**config.mk**
```make
export PLATFORM = ihp-sg13g2
export DESIGN_NAME = tx_zc_gen
export DESIGN_NICKNAME = d
export VERILOG_FILES = /design/src/rtl/tx_zc_gen.sv
export SDC_FILE = /design/constraint.sdc
export NUM_CORES = 2
export LEC_CHECK = 0
export ABC_AREA = 0
export BUFFER_PORTS_ARGS = -buffer_cell sg13g2_buf_4
export CORE_MARGIN = 20
export CORE_UTILIZATION = 56
export CTS_BUF_LIST = sg13g2_buf_4 sg13g2_buf_8
export DETAILED_ROUTE_END_ITERATION = 10
export HOLD_SLACK_MARGIN = 0.03
export PLACE_DENSITY = 0.75
export SLEW_MARGIN = 20
export SYNTH_ARGS = -nofsm -noshare
export SYNTH_HDL_FRONTEND = slang
export SYNTH_SLANG_ARGS = --single-unit
```
**constraint.sdc**
```tcl
create_clock -name sys_clk -period 6.27 [get_ports sys_clk]
set_clock_uncertainty 0.05 [all_clocks]
set_input_delay 1.254 -clock sys_clk [delete_from_list [all_inputs] [get_ports sys_clk]]
set_output_delay 1.254 -clock sys_clk [all_outputs]
set_load 0.1 [all_outputs]
```
**src/rtl/tx_zc_gen.sv**
```systemverilog
// Zadoff-Chu phase generator: one phase word per sample, integer recursion, no LUT.
// Latency: 2*NZC_W+2 cycles from the sampled start to the first out_valid, then one sample per cycle.
// Backpressure: with TX_ZC_GEN_BACKPRESSURE_EN the outputs hold while out_ready=0; otherwise out_ready is ignored.
//
// Optional feature macro: TX_ZC_GEN_BACKPRESSURE_EN (undefined: every RUN cycle is an accept).
//
// Ports:
//   sys_clk, rst             clock and asynchronous active-high reset
//   cfg_u / cfg_n_zc         root u and odd prime length N
//   cfg_start_idx / cfg_len  first index m0 and number of samples to emit
//   cfg_inv_2n               round(2^(PHASE_W+NZC_W) / 2N), phase scale for k
//   cfg_alpha_step           cyclic-shift phase increment per sample
//   start / abort            one-cycle control pulses
//   out_ready                consumer ready
//   busy / done              status: busy outside IDLE, done pulses once per completed run
//   out_valid/out_phase/out_index/out_last   sample stream
module tx_zc_gen #(
    parameter int PHASE_W = 16,
    parameter int NZC_W   = 12,
    parameter int LEN_W   = 12
) (
    input  logic                     sys_clk,
    input  logic                     rst,
    input  logic [NZC_W-1:0]         cfg_u,
    input  logic [NZC_W-1:0]         cfg_n_zc,
    input  logic [NZC_W-1:0]         cfg_start_idx,
    input  logic [LEN_W-1:0]         cfg_len,
    input  logic [PHASE_W+NZC_W-1:0] cfg_inv_2n,
    input  logic [PHASE_W-1:0]       cfg_alpha_step,
    input  logic                     start,
    input  logic                     abort,
    input  logic                     out_ready,
    output logic                     busy,
    output logic                     done,
    output logic                     out_valid,
    output logic [PHASE_W-1:0]       out_phase,
    output logic [NZC_W-1:0]         out_index,
    output logic                     out_last
);

    // Residues mod 2N need one bit more than N itself.
    localparam int MW     = NZC_W + 1;
    localparam int CNT_W  = $clog2(NZC_W + 1);
    localparam int INV_W  = PHASE_W + NZC_W;
    localparam int PROD_W = MW + INV_W;

    typedef enum logic [2:0] {
        S_IDLE = 3'd0,
        S_MUL1 = 3'd1,
        S_MUL2 = 3'd2,
        S_RUN  = 3'd3,
        S_DONE = 3'd4
    } state_t;

    state_t             state_q, state_d;
    logic [NZC_W-1:0]   u_q, u_d;
    logic [NZC_W-1:0]   n_q, n_d;
    logic [NZC_W-1:0]   m_q, m_d;        // current sequence index (holds m0 during MUL1/MUL2)
    logic [LEN_W-1:0]   len_q, len_d;    // samples still to emit
    logic [INV_W-1:0]   inv_q, inv_d;
    logic [PHASE_W-1:0] step_q, step_d;
    logic [PHASE_W-1:0] alpha_q, alpha_d;
    logic [MW-1:0]      k_q, k_d;        // u*m*(m+1) mod 2N
    logic [MW-1:0]      dlt_q, dlt_d;    // k(m+1)-k(m) mod 2N
    logic [MW-1:0]      t_q, t_d;        // m0*(m0+1) mod 2N
    logic [MW-1:0]      e_q, e_d;        // u*(m0+1) mod N
    logic [NZC_W-1:0]   sr_q, sr_d;      // multiplier bits, consumed MSB first
    logic [CNT_W-1:0]   cnt_q, cnt_d;

    logic [MW-1:0]      two_n;
    logic [MW-1:0]      n_ext;
    logic [MW-1:0]      two_u;
    logic [MW-1:0]      mp1;
    logic [MW-1:0]      mp1_modn;
    logic               m_last;
    logic               accept;
    logic [PHASE_W-1:0] zc_ph;

    // (a + b) mod m for a, b < m: one conditional subtract keeps the result below m.
    function automatic logic [MW-1:0] mod_add(input logic [MW-1:0] a,
                                              input logic [MW-1:0] b,
                                              input logic [MW-1:0] m);
        logic [MW:0] s;
        s = {1'b0, a} + {1'b0, b};
        if (s >= {1'b0, m}) begin
            s = s - {1'b0, m};
        end
        return s[MW-1:0];
    endfunction

    // One MSB-first shift-add step: (2*acc + b*x) mod m, each half reduced separately.
    function automatic logic [MW-1:0] mac_step(input logic [MW-1:0] acc,
                                               input logic [MW-1:0] x,
                                               input logic          b,
                                               input logic [MW-1:0] m);
        logic [MW-1:0] dbl;
        dbl = mod_add(acc, acc, m);
        return mod_add(dbl, b ? x : '0, m);
    endfunction

    assign two_n    = {n_q, 1'b0};
    assign n_ext    = {1'b0, n_q};
    // u < N, so 2u is already a residue mod 2N.
    assign two_u    = {u_q, 1'b0};
    // m0 <= N-1, so m0+1 <= N < 2N needs no reduction mod 2N, only a wrap mod N.
    assign mp1      = {1'b0, m_q} + MW'(1);
    assign mp1_modn = (mp1 == n_ext) ? '0 : mp1;
    assign m_last   = (m_q == n_q - NZC_W'(1));

    assign busy      = (state_q != S_IDLE);
    assign done      = (state_q == S_DONE);
    assign out_valid = (state_q == S_RUN);
    assign out_last  = out_valid && (len_q == LEN_W'(1));
    assign out_index = out_valid ? m_q : '0;

    // ZC phase = k/(2N) of a turn; keep the PHASE_W bits just above the NZC_W fraction bits.
    assign zc_ph     = PHASE_W'((PROD_W'(k_q) * PROD_W'(inv_q)) >> NZC_W);
    assign out_phase = out_valid ? (alpha_q - zc_ph) : '0;

`ifdef TX_ZC_GEN_BACKPRESSURE_EN
    assign accept = out_valid && out_ready;
`else
    assign accept = out_valid;
    logic unused_out_ready;
    assign unused_out_ready = out_ready;
`endif

    always_comb begin
        state_d = state_q;
        u_d     = u_q;
        n_d     = n_q;
        m_d     = m_q;
        len_d   = len_q;
        inv_d   = inv_q;
        step_d  = step_q;
        alpha_d = alpha_q;
        k_d     = k_q;
        dlt_d   = dlt_q;
        t_d     = t_q;
        e_d     = e_q;
        sr_d    = sr_q;
        cnt_d   = cnt_q;

        case (state_q)
            S_IDLE: begin
                if (start && !abort) begin
                    u_d     = cfg_u;
                    n_d     = cfg_n_zc;
                    m_d     = cfg_start_idx;
                    len_d   = cfg_len;
                    inv_d   = cfg_inv_2n;
                    step_d  = cfg_alpha_step;
                    alpha_d = '0;
                    k_d     = '0;
                    dlt_d   = '0;
                    t_d     = '0;
                    e_d     = '0;
                    sr_d    = cfg_start_idx;
                    cnt_d   = CNT_W'(NZC_W - 1);
                    state_d = (cfg_len == '0) ? S_DONE : S_MUL1;
                end
            end

            // t = m0 * (m0+1) mod 2N, one multiplier bit per cycle.
            S_MUL1: begin
                t_d  = mac_step(t_q, mp1, sr_q[NZC_W-1], two_n);
                sr_d = sr_q << 1;
                if (cnt_q == '0) begin
                    sr_d    = u_q;
                    cnt_d   = CNT_W'(NZC_W);
                    state_d = S_MUL2;
                end else begin
                    cnt_d = cnt_q - 1'b1;
                end
            end

            // NZC_W bit steps over u giving k0 = u*t mod 2N and e0 = u*(m0+1) mod N,
            // then one extra cycle forming d0 = 2*e0 (always < 2N, so no wrap).
            S_MUL2: begin
                if (cnt_q != '0) begin
                    k_d   = mac_step(k_q, t_q, sr_q[NZC_W-1], two_n);
                    e_d   = mac_step(e_q, mp1_modn, sr_q[NZC_W-1], n_ext);
                    sr_d  = sr_q << 1;
                    cnt_d = cnt_q - 1'b1;
                end else begin
                    dlt_d   = mod_add(e_q, e_q, two_n);
                    state_d = S_RUN;
                end
            end

            // With N odd, k and d return to their m=0 values after N steps,
            // so only the index needs an explicit wrap.
            S_RUN: begin
                if (accept) begin
                    k_d     = mod_add(k_q, dlt_q, two_n);
                    dlt_d   = mod_add(dlt_q, two_u, two_n);
                    m_d     = m_last ? '0 : (m_q + NZC_W'(1));
                    alpha_d = alpha_q + step_q;
                    len_d   = len_q - 1'b1;
                    if (len_q == LEN_W'(1)) begin
                        state_d = S_DONE;
                    end
                end
            end

            S_DONE: begin
                state_d = S_IDLE;
            end

            default: begin
                state_d = S_IDLE;
            end
        endcase

        // Abort overrides everything, including a same-cycle final accept.
        if (abort && (state_q != S_IDLE)) begin
            state_d = S_IDLE;
        end
    end

    always_ff @(posedge sys_clk or posedge rst) begin
        if (rst) begin
            state_q <= S_IDLE;
            u_q     <= '0;
            n_q     <= '0;
            m_q     <= '0;
            len_q   <= '0;
            inv_q   <= '0;
            step_q  <= '0;
            alpha_q <= '0;
            k_q     <= '0;
            dlt_q   <= '0;
            t_q     <= '0;
            e_q     <= '0;
            sr_q    <= '0;
            cnt_q   <= '0;
        end else begin
            state_q <= state_d;
            u_q     <= u_d;
            n_q     <= n_d;
            m_q     <= m_d;
            len_q   <= len_d;
            inv_q   <= inv_d;
            step_q  <= step_d;
            alpha_q <= alpha_d;
            k_q     <= k_d;
            dlt_q   <= dlt_d;
            t_q     <= t_d;
            e_q     <= e_d;
            sr_q    <= sr_d;
            cnt_q   <= cnt_d;
        end
    end

endmodule

```
# [Yosys cells after proc, flatten, opt, wreduce, memory -nomap -nowiden]
# Cells that the tools add are included.
# W data, S select, Z words.
[totals] reg_bits=179 in_bits=97 out_inout_bits=32 wordCells=133
[classes] n_addsub=24 multipliers=1 order_cmp=9 eq_ne=14 mux=49 reduce_logical=22
[ops] cell="$mux W13" count=22
[ops] cell="$add A13 B13 Y14" count=8
[ops] cell="$ge A14 B13 Y1" count=7
[ops] cell="$sub A13 B13 Y13" count=7
[ops] cell="$pmux W13 S3" count=2
[ops] cell="$mux W12" count=6
[ops] cell="$pmux W13 S2" count=2
[ops] cell="$pmux W12 S2" count=2
[ops] cell="$pmux W12 S3" count=1
[ops] cell="$mux W16" count=2
[ops] cell="$pmux W16 S2" count=1
[ops] cell="$ge A14 B12 Y1" count=2
[ops] cell="$mul A13 B28 Y28" count=1
[ops] cell="$sub A13 B12 Y13" count=2
[ops] cell="$sub A12 B1 Y12 const B" count=2
[ops] cell="$mux W3" count=6
[ops] cell="$add A16 B16 Y16" count=1
[ops] cell="$sub A16 B16 Y16" count=1
[ops] cell="$add A12 B1 Y13 const B" count=1
[ops] cell="$eq A13 B12 Y1" count=1
[ops] cell="$add A12 B1 Y12 const B" count=1
[ops] cell="$eq A12 B1 Y1 const B" count=1
[ops] cell="$eq A12 B12 Y1" count=1
[ops] cell="$logic_not A12 Y1" count=1
[ops] cell="other kinds (20)" count=38

# [Longest topological paths before layout]
[logic_depth] ltp_word=10 ltp_mapped=41 mapped_depth_nobuf=32

# [Worst setup path after synthesis]
# OpenSTA, ideal clock, no wires.
[synth_path] path_kind="reg2out" from="reg inv_q[1]" to="out out_phase[15]" t_arrival_ns=4.920 required_time_ns=4.966 path_slack_ns=0.046 path_stages_with_launch=41 cell_sequence="dfrbpq_1 buf_8 buf_4 a22oi_1 o21ai_1 buf_1 xor2_1 xnor2_1 buf_2 xnor2_1 a21o_1 nand2_1 xor2_1 nor4_1 a22oi_1 a21oi_1 nor4_2 or4_1 [... 5 more ...] nor3_1 o21ai_1 a21o_1 buf_2 nand3_1 buf_2 mux2_1 nand4_1 xnor2_1 inv_1 nand4_1 nand4_1 o21ai_1 a21oi_2 o21ai_1 xnor2_1 xnor2_1 nor2_1"
[synth_via] elab_chain_len=3
[synth_lines] element="start: declaration" line_no="60" rtl="logic [INV_W-1:0] inv_q, inv_d;"
[synth_lines] element="start signal: assignment" line_no="243" rtl="inv_q <= inv_d;"
[synth_lines] element="$mul A13 B28 Y28" line_no="117" rtl="assign zc_ph = PHASE_W'((PROD_W'(k_q) * PROD_W'(inv_q)) >> NZC_W);"
[synth_lines] element="$sub A16 B16 Y16" line_no="118" rtl="assign out_phase = out_valid ? (alpha_q - zc_ph) : '0;"
[synth_lines] element="$mux W16" line_no="118"
[synth_lines] element="end: declaration" line_no="36" rtl="output logic [PHASE_W-1:0] out_phase,"
# Every way passes these cells.

# [Worst setup path in the final report]
[layout_path] from="reg k_q[3]" to="out out_phase[15]"
[layout_via] elab_chain_len=3
[layout_lines] element="start: declaration" line_no="63" rtl="logic [MW-1:0] k_q, k_d;"
[layout_lines] element="start signal: assignment" line_no="246" rtl="k_q <= k_d;"
[layout_lines] element="$mul A13 B28 Y28" line_no="117"
[layout_lines] element="$sub A16 B16 Y16" line_no="118"
[layout_lines] element="$mux W16" line_no="118"
# Every way passes these cells.

==> flow_summary.toml <==
[final_layout]
fin_util_pct = 61.8
area_delta_synth_final_pct = 9.17
multi_input_area_sq_um = 37000
final_cell_mix = "674 x nand2_1, 634 x xnor2_1, 597 x buf_1"
n_antenna_cell = 0
final_common_cell = "nand2_1"
final_layout_size_suffix_gt1_share_pct = 7.27
fillers = 5056
layoutNonFillerInstCount = 4814
ff_latch_area_sq_um = 8740
fin_nets = 4899

[synthesis]
ys_types = 38
syn_area_sq_um = 50900
synth_cells = 4394
synth_flop_cell = "dfrbpq_1"
syn_avg_cell_area_sq_um = 11.6
synth_nets = 4491
yosysWarnings = 1
yosysSeqAreaShare_pct = 17.1
synth_seq_cells = 178

[drt]
drc = 0
num_vias = 29600
wl_metal4_mm = 7.76
wl_per_cell_microns = 23.3
drtIter0Drc = 1788
drt_first_pass_iters = 5
wl_metal2_mm = 56.8
viasPerCell = 6.14
wirelength_mm = 112
metal3WireLength_mm = 47.7
postRouteAntennaNets = 0

[cts]
clock_latency_ns = 0.37
cts_inserted_buffers = 49
htree_levels = 5
root_buffer = "buf_8"
cts_tree = "done"
hold_buffers = 0
clk_pin_slew_ns = 0.03
clockBufferDepth = 3
cts_sinks = 178

[timing]
finalMaxSlewViolations = 0
maxClockFrequency_mhz = 147
drv_fanout = 1
setup_viol = 5
fin_ws_ns = -0.525
hold_viol_final = 0
relSlewSlack_pct = 73.0
rsz0062_at_grt = "true"
finalCriticalPeriod_ns = 6.80
period_share_pct = 108
worst_slew_pin_slew_ns = 0.677

[floorplan]
io_pins = 129
die_w_microns = 341
start_util_pct = 56.6
die_h_microns = 341
tap-cell-count = 0
rows = 79
die_area_sq_um = 117000
core_area_sq_um = 89900

[grt]
grt-ovfl-total = 0
track_usage_pct = 12.4
grt_max_degree = 17
grt_pass1_wl_mm = 176
grt_pass1_vias = 27900
antenna_found_initial = 0

[place]
dpl.cell_count = 4644
pre_cts_ws_ns = -0.221
io_buffers = 127
place.gp.congestion = 0.527
hpwl_mm = 91.1

[critical_path]
endpoint_kind = "output port"
cp_max_fo = 8
cp.arrival_ns = 5.49
cp_slowest_stage_delay_ns = 0.21
start_kind = "flip-flop"
crit_slowest_cell = "dfrbpq_2"
crit_top_cell = "xnor2_1"
cp_data_required_time_ns = 4.97
crit_type = "reg -> out"

[status]
status = "complete, but fails checks"
failed_checks = "fanout limit, setup timing"

[job]
cap_violations = 0

[hold_path]
hold_path_class = "reg -> reg"
## cell families (layout without fill, tap and decap cells)
| group | after synthesis | count (layout) | synth area share, % |
|---|---|---|---|
| buffers and inverters | 623 | 1043 | 10.6 |
| xor gates and xnor gates | 790 | 790 | 22.5 |
| DFF | 178 | 178 | 17.1 |
| muxes | 57 | 57 | 2.03 |
| and+or+nand+nor | 1740 | 1740 | 28.1 |
| AOI/OAI and AO/OA | 1006 | 1006 | 19.6 |
## flip-flops by register name (all words and copies together) (netlist names)
name,cells
k_q,13
len_q,12
sr_q,12
e_q,13
dlt_q,12
alpha_q,16
u_q,12
n_q,12
state_q,3
cnt_q,4
t_q,13
inv_q,28
step_q,16
m_q,12
## area by class of cell
type                            count  area share, %
Multi-Input combinational cell   3593           66.7
Sequential cell                   178           15.7
Timing Repair Buffer              821           13.8
Clock buffer                       49           2.08
Inverter                          159           1.57
Clock inverter                     14          0.137
## cell usage after synthesis (76+ instances only)
library cell	count	share of area, %
a22oi_1	85	1.8
nor2_1	383	5.5
and2_1	128	2.3
o21ai_1	479	8.5
nand2_1	678	9.7
a21o_1	96	2.4
or2_1	92	1.6
dfrbpq_1	178	17
nor3_1	78	1.4
xor2_1	156	4.5
nand3_1	76	1.4
xnor2_1	634	18
buf_1	328	4.7
inv_1	158	1.7
a21oi_1	284	5.1
nand2b_1	91	1.6
## final timing paths
| check | start | endpoint | slack, ns | cells after the start |
|---|---|---|---|---|
| worst max-delay path | k_q[3]$_DFFE_PP0P_ | out_phase[15] | -0.53 | 42 |
| worst min-delay path | t_q[3]$_DFFE_PP0P_ | t_q[3]$_DFFE_PP0P_ | 0.24 | 2 |
| worst max register to register | k_q[1]$_DFFE_PP0P_ | k_q[1]$_DFFE_PP0P_ | 0.54 | 38 |
| worst min register to register | t_q[3]$_DFFE_PP0P_ | t_q[3]$_DFFE_PP0P_ | 0.24 | 2 |
| max in group asynchronous | rst | inv_q[8]$_DFFE_PP0P_ | 3.46 | 8 |
| min in group asynchronous | rst | len_q[3]$_DFFE_PP0P_ | 1.30 | 3 |
## worst max-delay path, delay by kind of cell (launching register included)
family          cells  cell delay, ns
xor+xnor           12            1.65
compound gates     13            1.55
buf+inv            10            1.01
simple gates        7            0.74
flops               1            0.21
## through the flow
stage / instance area, sq um / hold slack, ns / setup TNS (ns)
global placement: 53000 / 0.230 / -0.0533
CTS: 55200 / 0.243 / -0.998
floorplan: 50900 / 0.215 / 0
global route: 55500 / 0.259 / -3.35
finish: 55500 / 0.241 / -1.25
detailed placement: 53000 / 0.235 / -0.291
## layer usage
layer | global-route usage [%] | share of wire (%) | vias to the layer above
Metal4 | 0.752 | 6.9 | 8
Metal2 | 30.6 | 51 | 13200
Metal3 | 19.3 | 42 | 1009
Metal1 | - | - | 15300
Metal5 | 0 | 0.049 | -
## what timing repair did
action                     in CTS  in global routing
setup endpoints to repair       5                 20
setup buffers                  90                 51
resized for setup              49                 46
cloned                          0                  0
pin swaps                      90                 99
Power is not shown: default switching activity piles up to over one toggle a cycle in this logic, so the estimate is an artifact.
